Note: the PDK is modified. The flow below ran on IHP SG13G2 with a modified .lib file, in which the cells' delays, pin capacitances and power were randomly rescaled. The results are therefore not those of the original IHP SG13G2. The other PDK files (.lef, .gds, wire RC) are unchanged.

===== src/rtl/shift_seq_rotator.sv =====
// shift_seq_rotator
//   Sequential barrel-shift replacement: moves the operand one bit position
//   per clock, so an operation with shift amount k takes k RUN cycles.
//   The result is published on Y only when the operation completes.
//
// Ports
//   Clock  in   rising-edge clock for all state
//   Resetn in   synchronous active-low reset
//   A      in   operand, captured when a start is accepted
//   Shift  in   shift amount 0..WIDTH-1, captured when a start is accepted
//   Mode   in   00 rotate right, 01 rotate left, 10 logical right,
//               11 arithmetic right
//   start  in   request a new operation (honoured only in IDLE)
//   busy   out  high while in RUN or DONE
//   done   out  one-cycle pulse: Y has just been loaded with a new result
//   Y      out  registered result, held between operations
module shift_seq_rotator #(
   parameter int WIDTH = 8,
   parameter int SW    = $clog2(WIDTH)
) (
   input  logic             Clock,
   input  logic             Resetn,
   input  logic [WIDTH-1:0] A,
   input  logic [SW-1:0]    Shift,
   input  logic [1:0]       Mode,
   input  logic             start,
   output logic             busy,
   output logic             done,
   output logic [WIDTH-1:0] Y
);

   localparam logic [1:0] M_ROR = 2'b00;
   localparam logic [1:0] M_ROL = 2'b01;
   localparam logic [1:0] M_LSR = 2'b10;
   localparam logic [1:0] M_ASR = 2'b11;

   typedef enum logic [1:0] {
      S_IDLE = 2'd0,
      S_RUN  = 2'd1,
      S_DONE = 2'd2
   } state_t;

   state_t             state_reg, state_next;
   logic [WIDTH-1:0]   work_reg,  work_next;
   logic [SW-1:0]      count_reg, count_next;
   logic [1:0]         mode_reg,  mode_next;
   logic [WIDTH-1:0]   y_reg,     y_next;

   // One-position moves of the work register, one vector per mode.
   logic [WIDTH-1:0]   ror_w, rol_w, lsr_w, asr_w, step_w;

   for (genvar gi = 0; gi < WIDTH; gi++) begin : g_bit
      assign ror_w[gi] = work_reg[(gi + 1) % WIDTH];
      assign rol_w[gi] = work_reg[(gi + WIDTH - 1) % WIDTH];
      if (gi == WIDTH - 1) begin : g_msb
         // MSB fill is the only difference between the two right shifts.
         assign lsr_w[gi] = 1'b0;
         assign asr_w[gi] = work_reg[WIDTH-1];
      end else begin : g_low
         assign lsr_w[gi] = work_reg[gi + 1];
         assign asr_w[gi] = work_reg[gi + 1];
      end
   end

   always_comb begin
      step_w = ror_w;
      case (mode_reg)
         M_ROR:   step_w = ror_w;
         M_ROL:   step_w = rol_w;
         M_LSR:   step_w = lsr_w;
         M_ASR:   step_w = asr_w;
         default: step_w = ror_w;
      endcase
   end

   always_comb begin
      state_next = state_reg;
      work_next  = work_reg;
      count_next = count_reg;
      mode_next  = mode_reg;
      y_next     = y_reg;
      case (state_reg)
         S_IDLE: begin
            if (start) begin
               work_next  = A;
               count_next = Shift;
               mode_next  = Mode;
               if (Shift == '0) begin
                  // Nothing to shift: publish the operand straight away.
                  y_next     = A;
                  state_next = S_DONE;
               end else begin
                  state_next = S_RUN;
               end
            end
         end
         S_RUN: begin
            work_next  = step_w;
            count_next = count_reg - 1'b1;
            if (count_reg == SW'(1)) begin
               // Last step: Y takes the freshly shifted value, never an
               // intermediate one.
               y_next     = step_w;
               state_next = S_DONE;
            end
         end
         S_DONE: begin
            state_next = S_IDLE;
         end
         default: begin
            state_next = S_IDLE;
         end
      endcase
   end

   always_ff @(posedge Clock) begin
      if (!Resetn) begin
         state_reg <= S_IDLE;
         work_reg  <= '0;
         count_reg <= '0;
         mode_reg  <= '0;
         y_reg     <= '0;
      end else begin
         state_reg <= state_next;
         work_reg  <= work_next;
         count_reg <= count_next;
         mode_reg  <= mode_next;
         y_reg     <= y_next;
      end
   end

   assign busy = (state_reg != S_IDLE);
   assign done = (state_reg == S_DONE);
   assign Y    = y_reg;

endmodule


===== config.mk =====
export PLATFORM = ihp-sg13g2
export DESIGN_NAME = shift_seq_rotator
export DESIGN_NICKNAME = d
export VERILOG_FILES = /design/src/rtl/shift_seq_rotator.sv
export SDC_FILE = /design/constraint.sdc
export NUM_CORES = 1
export LEC_CHECK = 0
export ABC_AREA = 1
export BUFFER_PORTS_ARGS = -buffer_cell sg13g2_buf_4
export CAP_MARGIN = 20
export CELL_PAD_IN_SITES_DETAIL_PLACEMENT = 2
export CELL_PAD_IN_SITES_GLOBAL_PLACEMENT = 2
export CORE_MARGIN = 20
export CORE_UTILIZATION = 30
export DETAILED_ROUTE_END_ITERATION = 16
export LIB_FILES = /design/modified/sg13g2_stdcell_typ_1p20V_25C.lib
export PLACE_DENSITY = 0.73
export REMOVE_ABC_BUFFERS = 1
export SYNTH_ARGS = -nofsm -noshare
export SYNTH_HDL_FRONTEND = slang
export SYNTH_SLANG_ARGS = --single-unit

===== constraint.sdc =====
create_clock -name Clock -period 0.8 [get_ports Clock]
set_clock_uncertainty 0.1 [all_clocks]
set_input_delay 0 -clock Clock [delete_from_list [all_inputs] [get_ports Clock]]
set_output_delay 0 -clock Clock [all_outputs]
set_load 0.01 [all_outputs]

===== ihp-sg13g2_excerpts/config.mk =====
# From ihp-sg13g2/config.mk (excerpt)
# The design's config.mk overrides what is set with ?=.
export DONT_USE_CELLS += \
sg13g2_lgcp_1 \
sg13g2_sighold \
sg13g2_slgcp_1 \
sg13g2_dfrbp_2
export IO_PLACER_V ?= Metal2
export IO_PLACER_H ?= Metal3
export MIN_ROUTING_LAYER    ?= Metal2
export MAX_ROUTING_LAYER    ?= Metal5

===== ihp-sg13g2_excerpts/tech.lef =====
# From ihp-sg13g2/lef/sg13g2_tech.lef (excerpt)
LAYER Metal2
  TYPE ROUTING ;
  DIRECTION VERTICAL ;
  PITCH 0.48 ;
  WIDTH 0.20 ;
END Metal2
LAYER Metal3
  TYPE ROUTING ;
  DIRECTION HORIZONTAL ;
  PITCH 0.42 ;
  WIDTH 0.20 ;
END Metal3
LAYER Metal4
  TYPE ROUTING ;
  DIRECTION VERTICAL ;
  PITCH 0.48 ;
  WIDTH 0.20 ;
END Metal4
LAYER Metal5
  TYPE ROUTING ;
  DIRECTION HORIZONTAL ;
  PITCH 0.42 ;
  WIDTH 0.20 ;
END Metal5
# From ihp-sg13g2/lef/sg13g2_stdcell.lef (excerpt)
SITE CoreSite
  CLASS CORE ;
  SIZE 0.48 BY 3.78 ;
END CoreSite

===== ihp-sg13g2_excerpts/setRC.tcl =====
# From ihp-sg13g2/setRC.tcl (excerpt)
# kohm/um and pF/um, for estimates until the routed wires are extracted.
set_layer_rc -layer Metal2 -resistance 2.53519E-03 -capacitance 1.69121E-04
set_layer_rc -layer Metal3 -resistance 1.54329E-03 -capacitance 1.82832E-04
set_layer_rc -layer Metal4 -resistance 6.31424E-04 -capacitance 1.66454E-04
set_layer_rc -layer Metal5 -resistance 6.84051E-04 -capacitance 8.57431E-05
set_wire_rc -signal -resistance 2.07259E-03 -capacitance 1.73072E-04
set_wire_rc -clock -resistance 2.48603E-03 -capacitance 1.44812E-04

===== ihp-sg13g2_excerpts/modified/cells.lib =====
/* modified .lib (not the original values) */
/* An excerpt, not the whole library; the values are the modified ones that the flow read. It holds,
   for a selection of cell families, the type with the most instances after synthesis. It also
   covers part of the worst setup path after layout. Some of that path's arcs have their delay
   table, with only the index points near the path's slews and loads. The other tables are samples,
   cut to their first index points. Everything else is left out. */
/* /design/modified/sg13g2_stdcell_typ_1p20V_25C.lib (modified) */
library (sg13g2_stdcell_typ_1p20V_25C) {
  delay_model : table_lookup;
  capacitive_load_unit (1,pf);
  leakage_power_unit : "1pW";
  time_unit : "1ns";
  voltage_unit : "1V";
  nom_voltage : 1.2;
  power_lut_template (POWER_7x7ds1) {
    variable_1 : input_transition_time;
    variable_2 : total_output_net_capacitance;
  }
  lu_table_template (TIMING_DELAY_7x7ds1) {
    variable_1 : input_net_transition;
    variable_2 : total_output_net_capacitance;
  }
  power_lut_template (passive_POWER_7x1ds1) {
    variable_1 : input_transition_time;
  }
  cell (sg13g2_a21oi_1) {
    area : 9.072;
    cell_leakage_power : 73.2653;
    pin (Y) {
      direction : "output";
      function : "!((A1*A2)+B1)";
      timing () {
        related_pin : "A1";
        timing_sense : negative_unate;
        timing_type : combinational;
        cell_rise (TIMING_DELAY_7x7ds1) {
          index_1 ("0.0186, 0.0966");
          index_2 ("0.001, 0.0234");
          values ( \
            "0.0483175, 0.184064", \
            "0.0748272, 0.217497" \
          );
        }
      }
    }
    pin (A1) {
      direction : "input";
      capacitance : 0.00256183;
    }
    pin (A2) {
      direction : "input";
      capacitance : 0.00259207;
    }
    pin (B1) {
      direction : "input";
      capacitance : 0.00244655;
    }
  }
  cell (sg13g2_buf_1) {
    area : 7.2576;
    cell_leakage_power : 45.23;
    pin (X) {
      direction : "output";
      function : "A";
    }
    pin (A) {
      direction : "input";
      capacitance : 0.00226339;
    }
  }
  cell (sg13g2_buf_2) {
    area : 9.072;
    pin (X) {
      direction : "output";
      function : "A";
      timing () {
        related_pin : "A";
        timing_sense : positive_unate;
        timing_type : combinational;
        cell_rise (TIMING_DELAY_7x7ds1) {
          index_1 ("0.0966, 0.174, 0.3294");
          index_2 ("0.001, 0.0468, 0.078");
          values ( \
            "0.0935084, 0.164723, 0.20844", \
            "0.117733, 0.190429, 0.234213", \
            "0.152792, 0.229717, 0.272788" \
          );
        }
      }
    }
    pin (A) {
      direction : "input";
      capacitance : 0.00261926;
    }
  }
  cell (sg13g2_dfrbpq_1) {
    area : 48.9888;
    cell_leakage_power : 229.732;
    pin (Q) {
      direction : "output";
      function : "IQ";
    }
    pin (CLK) {
      direction : "input";
      capacitance : 0.00254811;
      internal_power () {
        rise_power (passive_POWER_7x1ds1) {
          index_1 ("0.0186, 0.0966, 0.174");
          values ( \
            "0.0146922, 0.0141785, 0.0142136" \
          );
        }
      }
    }
    pin (D) {
      direction : "input";
      capacitance : 0.00130605;
    }
    pin (RESET_B) {
      direction : "input";
      capacitance : 0.00467973;
    }
    ff (IQ,IQN) {
      clear : "RESET_B'";
      clocked_on : "CLK";
      next_state : "D";
    }
  }
  cell (sg13g2_dfrbpq_2) {
    area : 50.8032;
    pin (Q) {
      direction : "output";
      function : "IQ";
      timing () {
        related_pin : "CLK";
        timing_sense : non_unate;
        timing_type : rising_edge;
        cell_fall (TIMING_DELAY_7x7ds1) {
          index_1 ("0.0186, 0.0966");
          index_2 ("0.001, 0.0468");
          values ( \
            "0.173468, 0.238336", \
            "0.212548, 0.277341" \
          );
        }
      }
    }
    pin (CLK) {
      direction : "input";
      capacitance : 0.00255674;
    }
    pin (D) {
      direction : "input";
      capacitance : 0.00130942;
    }
    pin (RESET_B) {
      direction : "input";
      capacitance : 0.00472026;
    }
    ff (IQ,IQN) {
      clear : "RESET_B'";
      clocked_on : "CLK";
      next_state : "D";
    }
  }
  cell (sg13g2_inv_1) {
    area : 5.4432;
    cell_leakage_power : 37.1719;
    pin (Y) {
      direction : "output";
      function : "!(A)";
      internal_power () {
        related_pin : "A";
        rise_power (POWER_7x7ds1) {
          index_1 ("0.0186, 0.0966, 0.174");
          index_2 ("0.001, 0.0234, 0.039");
          values ( \
            "0.00267233, 0.00343645, 0.00342595", \
            "0.00267154, 0.0030111, 0.00314602", \
            "0.00299446, 0.00291306, 0.00299457" \
          );
        }
      }
    }
    pin (A) {
      direction : "input";
      capacitance : 0.00197854;
    }
  }
  cell (sg13g2_inv_2) {
    area : 7.2576;
    pin (Y) {
      direction : "output";
      function : "!(A)";
      timing () {
        related_pin : "A";
        timing_sense : negative_unate;
        timing_type : combinational;
        cell_rise (TIMING_DELAY_7x7ds1) {
          index_1 ("0.0186, 0.0966");
          index_2 ("0.001, 0.0468");
          values ( \
            "0.0116232, 0.0547964", \
            "0.0218813, 0.0823654" \
          );
        }
      }
    }
    pin (A) {
      direction : "input";
      capacitance : 0.00391567;
    }
  }
  cell (sg13g2_nor2_1) {
    area : 7.2576;
    cell_leakage_power : 32.3402;
    pin (Y) {
      direction : "output";
      function : "!(A+B)";
      timing () {
        related_pin : "B";
        timing_sense : negative_unate;
        timing_type : combinational;
        cell_fall (TIMING_DELAY_7x7ds1) {
          index_1 ("0.0186, 0.0966");
          index_2 ("0.001, 0.0234");
          values ( \
            "0.0125051, 0.0420321", \
            "0.024622, 0.0682752" \
          );
        }
      }
      internal_power () {
        related_pin : "B";
        rise_power (POWER_7x7ds1) {
          index_1 ("0.0186, 0.0966");
          index_2 ("0.001, 0.0234");
          values ( \
            "0.00362848, 0.00430715", \
            "0.00349298, 0.0038957" \
          );
        }
      }
    }
    pin (A) {
      direction : "input";
      capacitance : 0.00255417;
    }
    pin (B) {
      direction : "input";
      capacitance : 0.00245201;
    }
  }
  cell (sg13g2_nor2_2) {
    area : 10.8864;
    pin (Y) {
      direction : "output";
      function : "!(A+B)";
      timing () {
        related_pin : "A";
        timing_sense : negative_unate;
        timing_type : combinational;
        cell_fall (TIMING_DELAY_7x7ds1) {
          index_1 ("0.0186, 0.0966");
          index_2 ("0.001, 0.0234");
          values ( \
            "0.0134775, 0.0289656", \
            "0.0278672, 0.0524206" \
          );
        }
      }
    }
    pin (A) {
      direction : "input";
      capacitance : 0.00487479;
    }
    pin (B) {
      direction : "input";
      capacitance : 0.00470763;
    }
  }
  cell (sg13g2_nor3_1) {
    area : 9.072;
    pin (Y) {
      direction : "output";
      function : "!(A+B+C)";
      timing () {
        related_pin : "C";
        timing_sense : negative_unate;
        timing_type : combinational;
        cell_rise (TIMING_DELAY_7x7ds1) {
          index_1 ("0.0186, 0.0966");
          index_2 ("0.001, 0.0234");
          values ( \
            "0.0313329, 0.145865", \
            "0.045559, 0.162632" \
          );
        }
      }
    }
    pin (A) {
      direction : "input";
      capacitance : 0.00252922;
    }
    pin (B) {
      direction : "input";
      capacitance : 0.0025387;
    }
    pin (C) {
      direction : "input";
      capacitance : 0.00243496;
    }
  }
  cell (sg13g2_nor3_2) {
    area : 16.3296;
    pin (Y) {
      direction : "output";
      function : "!(A+B+C)";
      timing () {
        related_pin : "B";
        timing_sense : negative_unate;
        timing_type : combinational;
        cell_rise (TIMING_DELAY_7x7ds1) {
          index_1 ("0.0186, 0.0966");
          index_2 ("0.001, 0.0468");
          values ( \
            "0.0368776, 0.153555", \
            "0.0508689, 0.170138" \
          );
        }
      }
    }
    pin (A) {
      direction : "input";
      capacitance : 0.00483814;
    }
    pin (B) {
      direction : "input";
      capacitance : 0.00483151;
    }
    pin (C) {
      direction : "input";
      capacitance : 0.00468035;
    }
  }
  cell (sg13g2_tiehi) {
    area : 7.2576;
    cell_leakage_power : 30.775;
    pin (L_HI) {
      direction : "output";
      function : "1";
    }
  }
  cell (sg13g2_xnor2_1) {
    area : 14.5152;
    cell_leakage_power : 103.227;
    pin (Y) {
      direction : "output";
      function : "!(A^B)";
      timing () {
        related_pin : "A";
        timing_sense : non_unate;
        timing_type : combinational;
        cell_rise (TIMING_DELAY_7x7ds1) {
          index_1 ("0.0186, 0.0966");
          index_2 ("0.001, 0.0234, 0.039");
          values ( \
            "0.0446048, 0.15286, 0.226605", \
            "0.067189, 0.179238, 0.253281" \
          );
        }
      }
    }
    pin (A) {
      direction : "input";
      capacitance : 0.00489096;
    }
    pin (B) {
      direction : "input";
      capacitance : 0.00442683;
    }
  }
}

The following results are with the modified .lib, not the original.
---- Use of the excerpt's cells after synthesis ----
cells by type
  library cell     count  total area (µm²)
  nor2_1           90     653.2
  nor3_1           29     263.1
  dfrbpq_1         23     1,126.7
  inv_1            20     108.9
  nor2_2           3      32.7
  buf_1            3      21.8
  inv_2            3      21.8
  nor3_2           2      32.7
  a21oi_1          2      18.1
  xnor2_1          1      14.5
  buf_2            1      9.1
  tiehi            1      7.3
  other types (3)  10     103.4
  all cells        188    2,413.2

---- Slew, load and delay along the final worst setup path ----
Extracted parasitics: loads include the wires, and delays are computed at the effective capacitance, not at the whole load.
start of the path
  path kind ............................... flip-flop to flip-flop
  launch clock arrival .................... 0.1949 ns
arc by arc
  library cell  pins      edge in and out  input wire delay (ns)  slew at the input (ns)  fanout  load (pF)  arc delay (ns)
  dfrbpq_2      CLK -> Q  rise -> fall     0.0000                 0.0489                  4       0.0205     0.2162
  inv_2         A -> Y    fall -> rise     0.0002                 0.0457                  1       0.0074     0.0221
  nor2_2        B -> Y    rise -> fall     0.0001                 0.0174                  3       0.0131     0.0195
  inv_2         A -> Y    fall -> rise     0.0001                 0.0208                  3       0.0146     0.0248
  nor2_2        A -> Y    rise -> fall     0.0002                 0.0235                  2       0.0112     0.0216
  nor3_2        B -> Y    fall -> rise     0.0001                 0.0168                  4       0.0283     0.1057
  buf_2         A -> X    rise -> rise     0.0004                 0.1161                  3       0.0181     0.1262
  nor2_1        B -> Y    rise -> fall     0.0002                 0.0497                  1       0.0051     0.0237
  nor3_1        C -> Y    fall -> rise     0.0000                 0.0179                  1       0.0027     0.0401
end of the path
  arrival time ............................ 0.7963 ns
  required time ........................... 0.7719 ns
  slack ................................... -0.0244 ns

The following results are with the modified .lib, not the original.
==> impl_results.md <==
* Status: complete, but fails checks
* Failing checks: negative hold slack, negative setup slack
* Final setup fails at 8
* Largest net degree at the start of global routing at 9
* Reg area at 0.00113 mm2
* CP startpoint: state_reg[0]$_SDFFE_PN0P_
* Switching Fraction at 17.0%
* Vias in the first global route at approximately 1600
* Final hold slack at -67.5 ps
* Max Buffers Root-to-Sink at 2
* Slew headroom at 94.7%
* Multi-input gate area at 0.00113 mm2
* Setup slack after placement at -38.2 ps
* Later-pin clock latency in the skew report at approximately 190 ps
* Pins Over Slew Limit at 0
* Peak supply drop at between 7000 and 8000 uV
* Initial DRC Count at 40
* CTS tree: done
* Antenna Cells at 0
* N_taps at 0
* Filler instances at 542
* DRT Wirelength at 6170 um
* Routed via count at roughly 1300
* Tot GR Track Use at approximately 5.3%
* DIE AREA at roughly 0.017 mm2
* RR Startpoint: state_reg[0]$_SDFFE_PN0P_
* Worst hold path startpoint: Shift[2]
* Worst reg2reg setup slack at -20 ps
* Ys flop type: dfrbpq_1
* Synth Register Bits at 23
* XOR/XNOR Fraction of Synth Area at 0.602%
* Yosys top cell area share at ~47%
* Period minus WS final at 824 ps
* Post-DP HPWL at approximately 4700 um
* Number of CTS-inserted buffers at 5
* Mux contribution to synthesized area at 0%
* Compound-Gate Fraction of Synth Area at 0.752%
* Hold EP: count_reg[2]$_SDFFE_PN0P_
* Leakage at 141 nW
* Final net count at slightly below 300
* CTS root buf: buf_4
* Area contributors post-synth: dfrbpq_1, nor2_1, nor3_1
* Placer Congestion at 0.490
* R2R Path End: Y[5]$_SDFFE_PN0P_
* Total negative setup slack at -125 ps
* Vert. Die Dim at 130 um
* Cell taking the most area after synthesis: dfrbpq_1
* CTS sink cnt at 23
* First-pass GRT wire length at 9960 um
* Unique masters post-synth at 15
* Initial Utilization at 31.1%
* Vias per cell at 4.91
* Max-cap violations at 0
* Non-filler cells, final at 274
* Max-fanout violation count at 0
* IO Count at 26
* RSZ-0062 raised after global routing: yes
* Avg Synthesized Cell Area at 12.8 um2
* Die W at 130 um
* Final hold vios at 10
* Initial antenna violation count at 0
* Proportion of layout cells with a drive suffix above 1 at 25.9%
* P&R area growth vs syn at 46.3%
* Critical path class: reg -> reg
* First-pass DRT Iterations at 4
* Htree depth at 2
* Psw at around 0.70 mW
* Gr ovfl total at 0
* WL per Instance at about 23 um
* Mapped Area at between 0.002 and 0.0025 mm2
* Clock-pin slew on the worst setup and hold paths at 50 ps
* Setup crit end kind: register
* Final Util at between 40% and 50%
* R2R depth at 8
* Part of the power in registers at 57.4%
* Post-synthesis simple-gate area fraction at 43.3%
* Fmax at between 1000 and 1500 MHz
* # rows at 23
* Hold path cells at 6
* Main combinational cell family by area after synthesis: simple AND/OR/NAND/NOR gates
* DRC at 0
* Int Power at 3.44 mW
* Sequential-to-total area share from yosys stat at 46.7%
* Final period utilization at 103%
* Synth cell count leaders: nor2_1, nor3_1, dfrbpq_1
* Port Buf Inserts at 25
* Post-Synthesis Cells at 188
* Ys Warns at 1
* Number of nets with antenna violations after routing at 0
* CP Launch Type: register
* Comb pwr share at 25.6%
* Worst Path Required at around 770 ps
* Worst-Margin Slew at 133 ps
* Top-count cell post-synth: nor2_1
* Worst Path Max Fanout at 4
* CORE AREA at 0.00776 mm2
* DP Cell Count at 249
* Pwr Density at approximately 1200 mW/mm2
* Crit path DAT at ~800 ps
* Min-delay worst type: in -> reg
* Clock group share of total power at 16.9%
* Final worst slack at -24.4 ps
==> cell usage in the layout, fill, tap and decap left out <==
master	count
nor2_1	84
buf_4	34
nor3_1	25
tiehi	23
dfrbpq_1	19
inv_1	19
dlygate4sd3_1	15
buf_2	10
nor2_2	9
buf_1	8
nor2b_1	7
nor3_2	6
inv_2	4
dfrbpq_2	4
buf_8	3
a21oi_1	2
inv_4	1
xnor2_1	1
==> timing repair <==
action                                  in CTS  in global routing
endpoints found under the setup margin      15                 20
endpoints found under the hold margin       23                 11
hold buffers                                14                  1
gates resized for setup                     15                  8
pin swaps                                   12                  3
setup buffers                                2                  3
==> worst max path at each step <==
stage / cells past startpoint / endpoint / slack, ps
final: 8 / Y[5]$_SDFFE_PN0P_ / -20
after global routing: 10 / Y[7]$_SDFFE_PN0P_ / -80
after CTS: 9 / Y[7]$_SDFFE_PN0P_ / -30
after detailed placement: 7 / Y[2]$_SDFFE_PN0P_ / -40
after global placement: 6 / count_reg[0]$_SDFFE_PN0P_ / -0.8
after floorplan: 8 / Y[7]$_SDFFE_PN0P_ / 50
==> cell families (layout without fill, tap and decap cells) <==
group                  Yosys count  in the layout
AO/OA/AOI/OAI                    2              2
other                            1             23
flip-flops                      23             23
buffers and inverters           30             94
AND/OR/NAND/NOR                131            131
XOR/XNOR                         1              1
==> power by group through the flow <==
stage / Clock [mW] / Sequential (mW) / Combinational, mW
final: 0.701 / 2.38 / 1.06
after global routing: 0.782 / 2.39 / 1.16
after CTS: 0.722 / 2.38 / 1.03
after detailed placement: 0 / 2.40 / 0.909
after global placement: 0 / 2.39 / 0.886
after floorplan: 0 / 2.39 / 0.446
==> worst max-delay path, cell delays in order (launching register included) <==
cell      delay [ps]
dfrbpq_2         220
inv_2             20
nor2_2            20
inv_2             20
nor2_2            20
nor3_2           110
buf_2            130
nor2_1            20
nor3_1            40
==> metal layers <==
metal	vias to the layer above	track usage [%]	routed length, um
Metal5	-	0	0
Metal4	0	0	16
Metal3	4	8.46	2660
Metal2	599	13.4	3490
Metal1	743	-	-
==> metrics by stage <==
| stage | instance area [um2] | hold WS [ps] | power [mW] |
|---|---|---|---|
| final | 3530 | -67.5 | 4.15 |
| after global routing | 3530 | -71.1 | 4.33 |
| after CTS | 3470 | -143 | 4.13 |
| after detailed placement | 3070 | 44.3 | 3.31 |
| after global placement | 3070 | 39.1 | 3.28 |
| after floorplan | 2510 | -23.7 | 2.84 |
==> layout make-up <==
type	instances	share of cell area, %
flip-flops and latches	23	32.1
clock buffers	6	2.31
multi-input cells	134	32.0
inverters	24	4.06
repair buffers	64	24.8
tie cells	23	4.73
(Power assumes the default switching activity.)
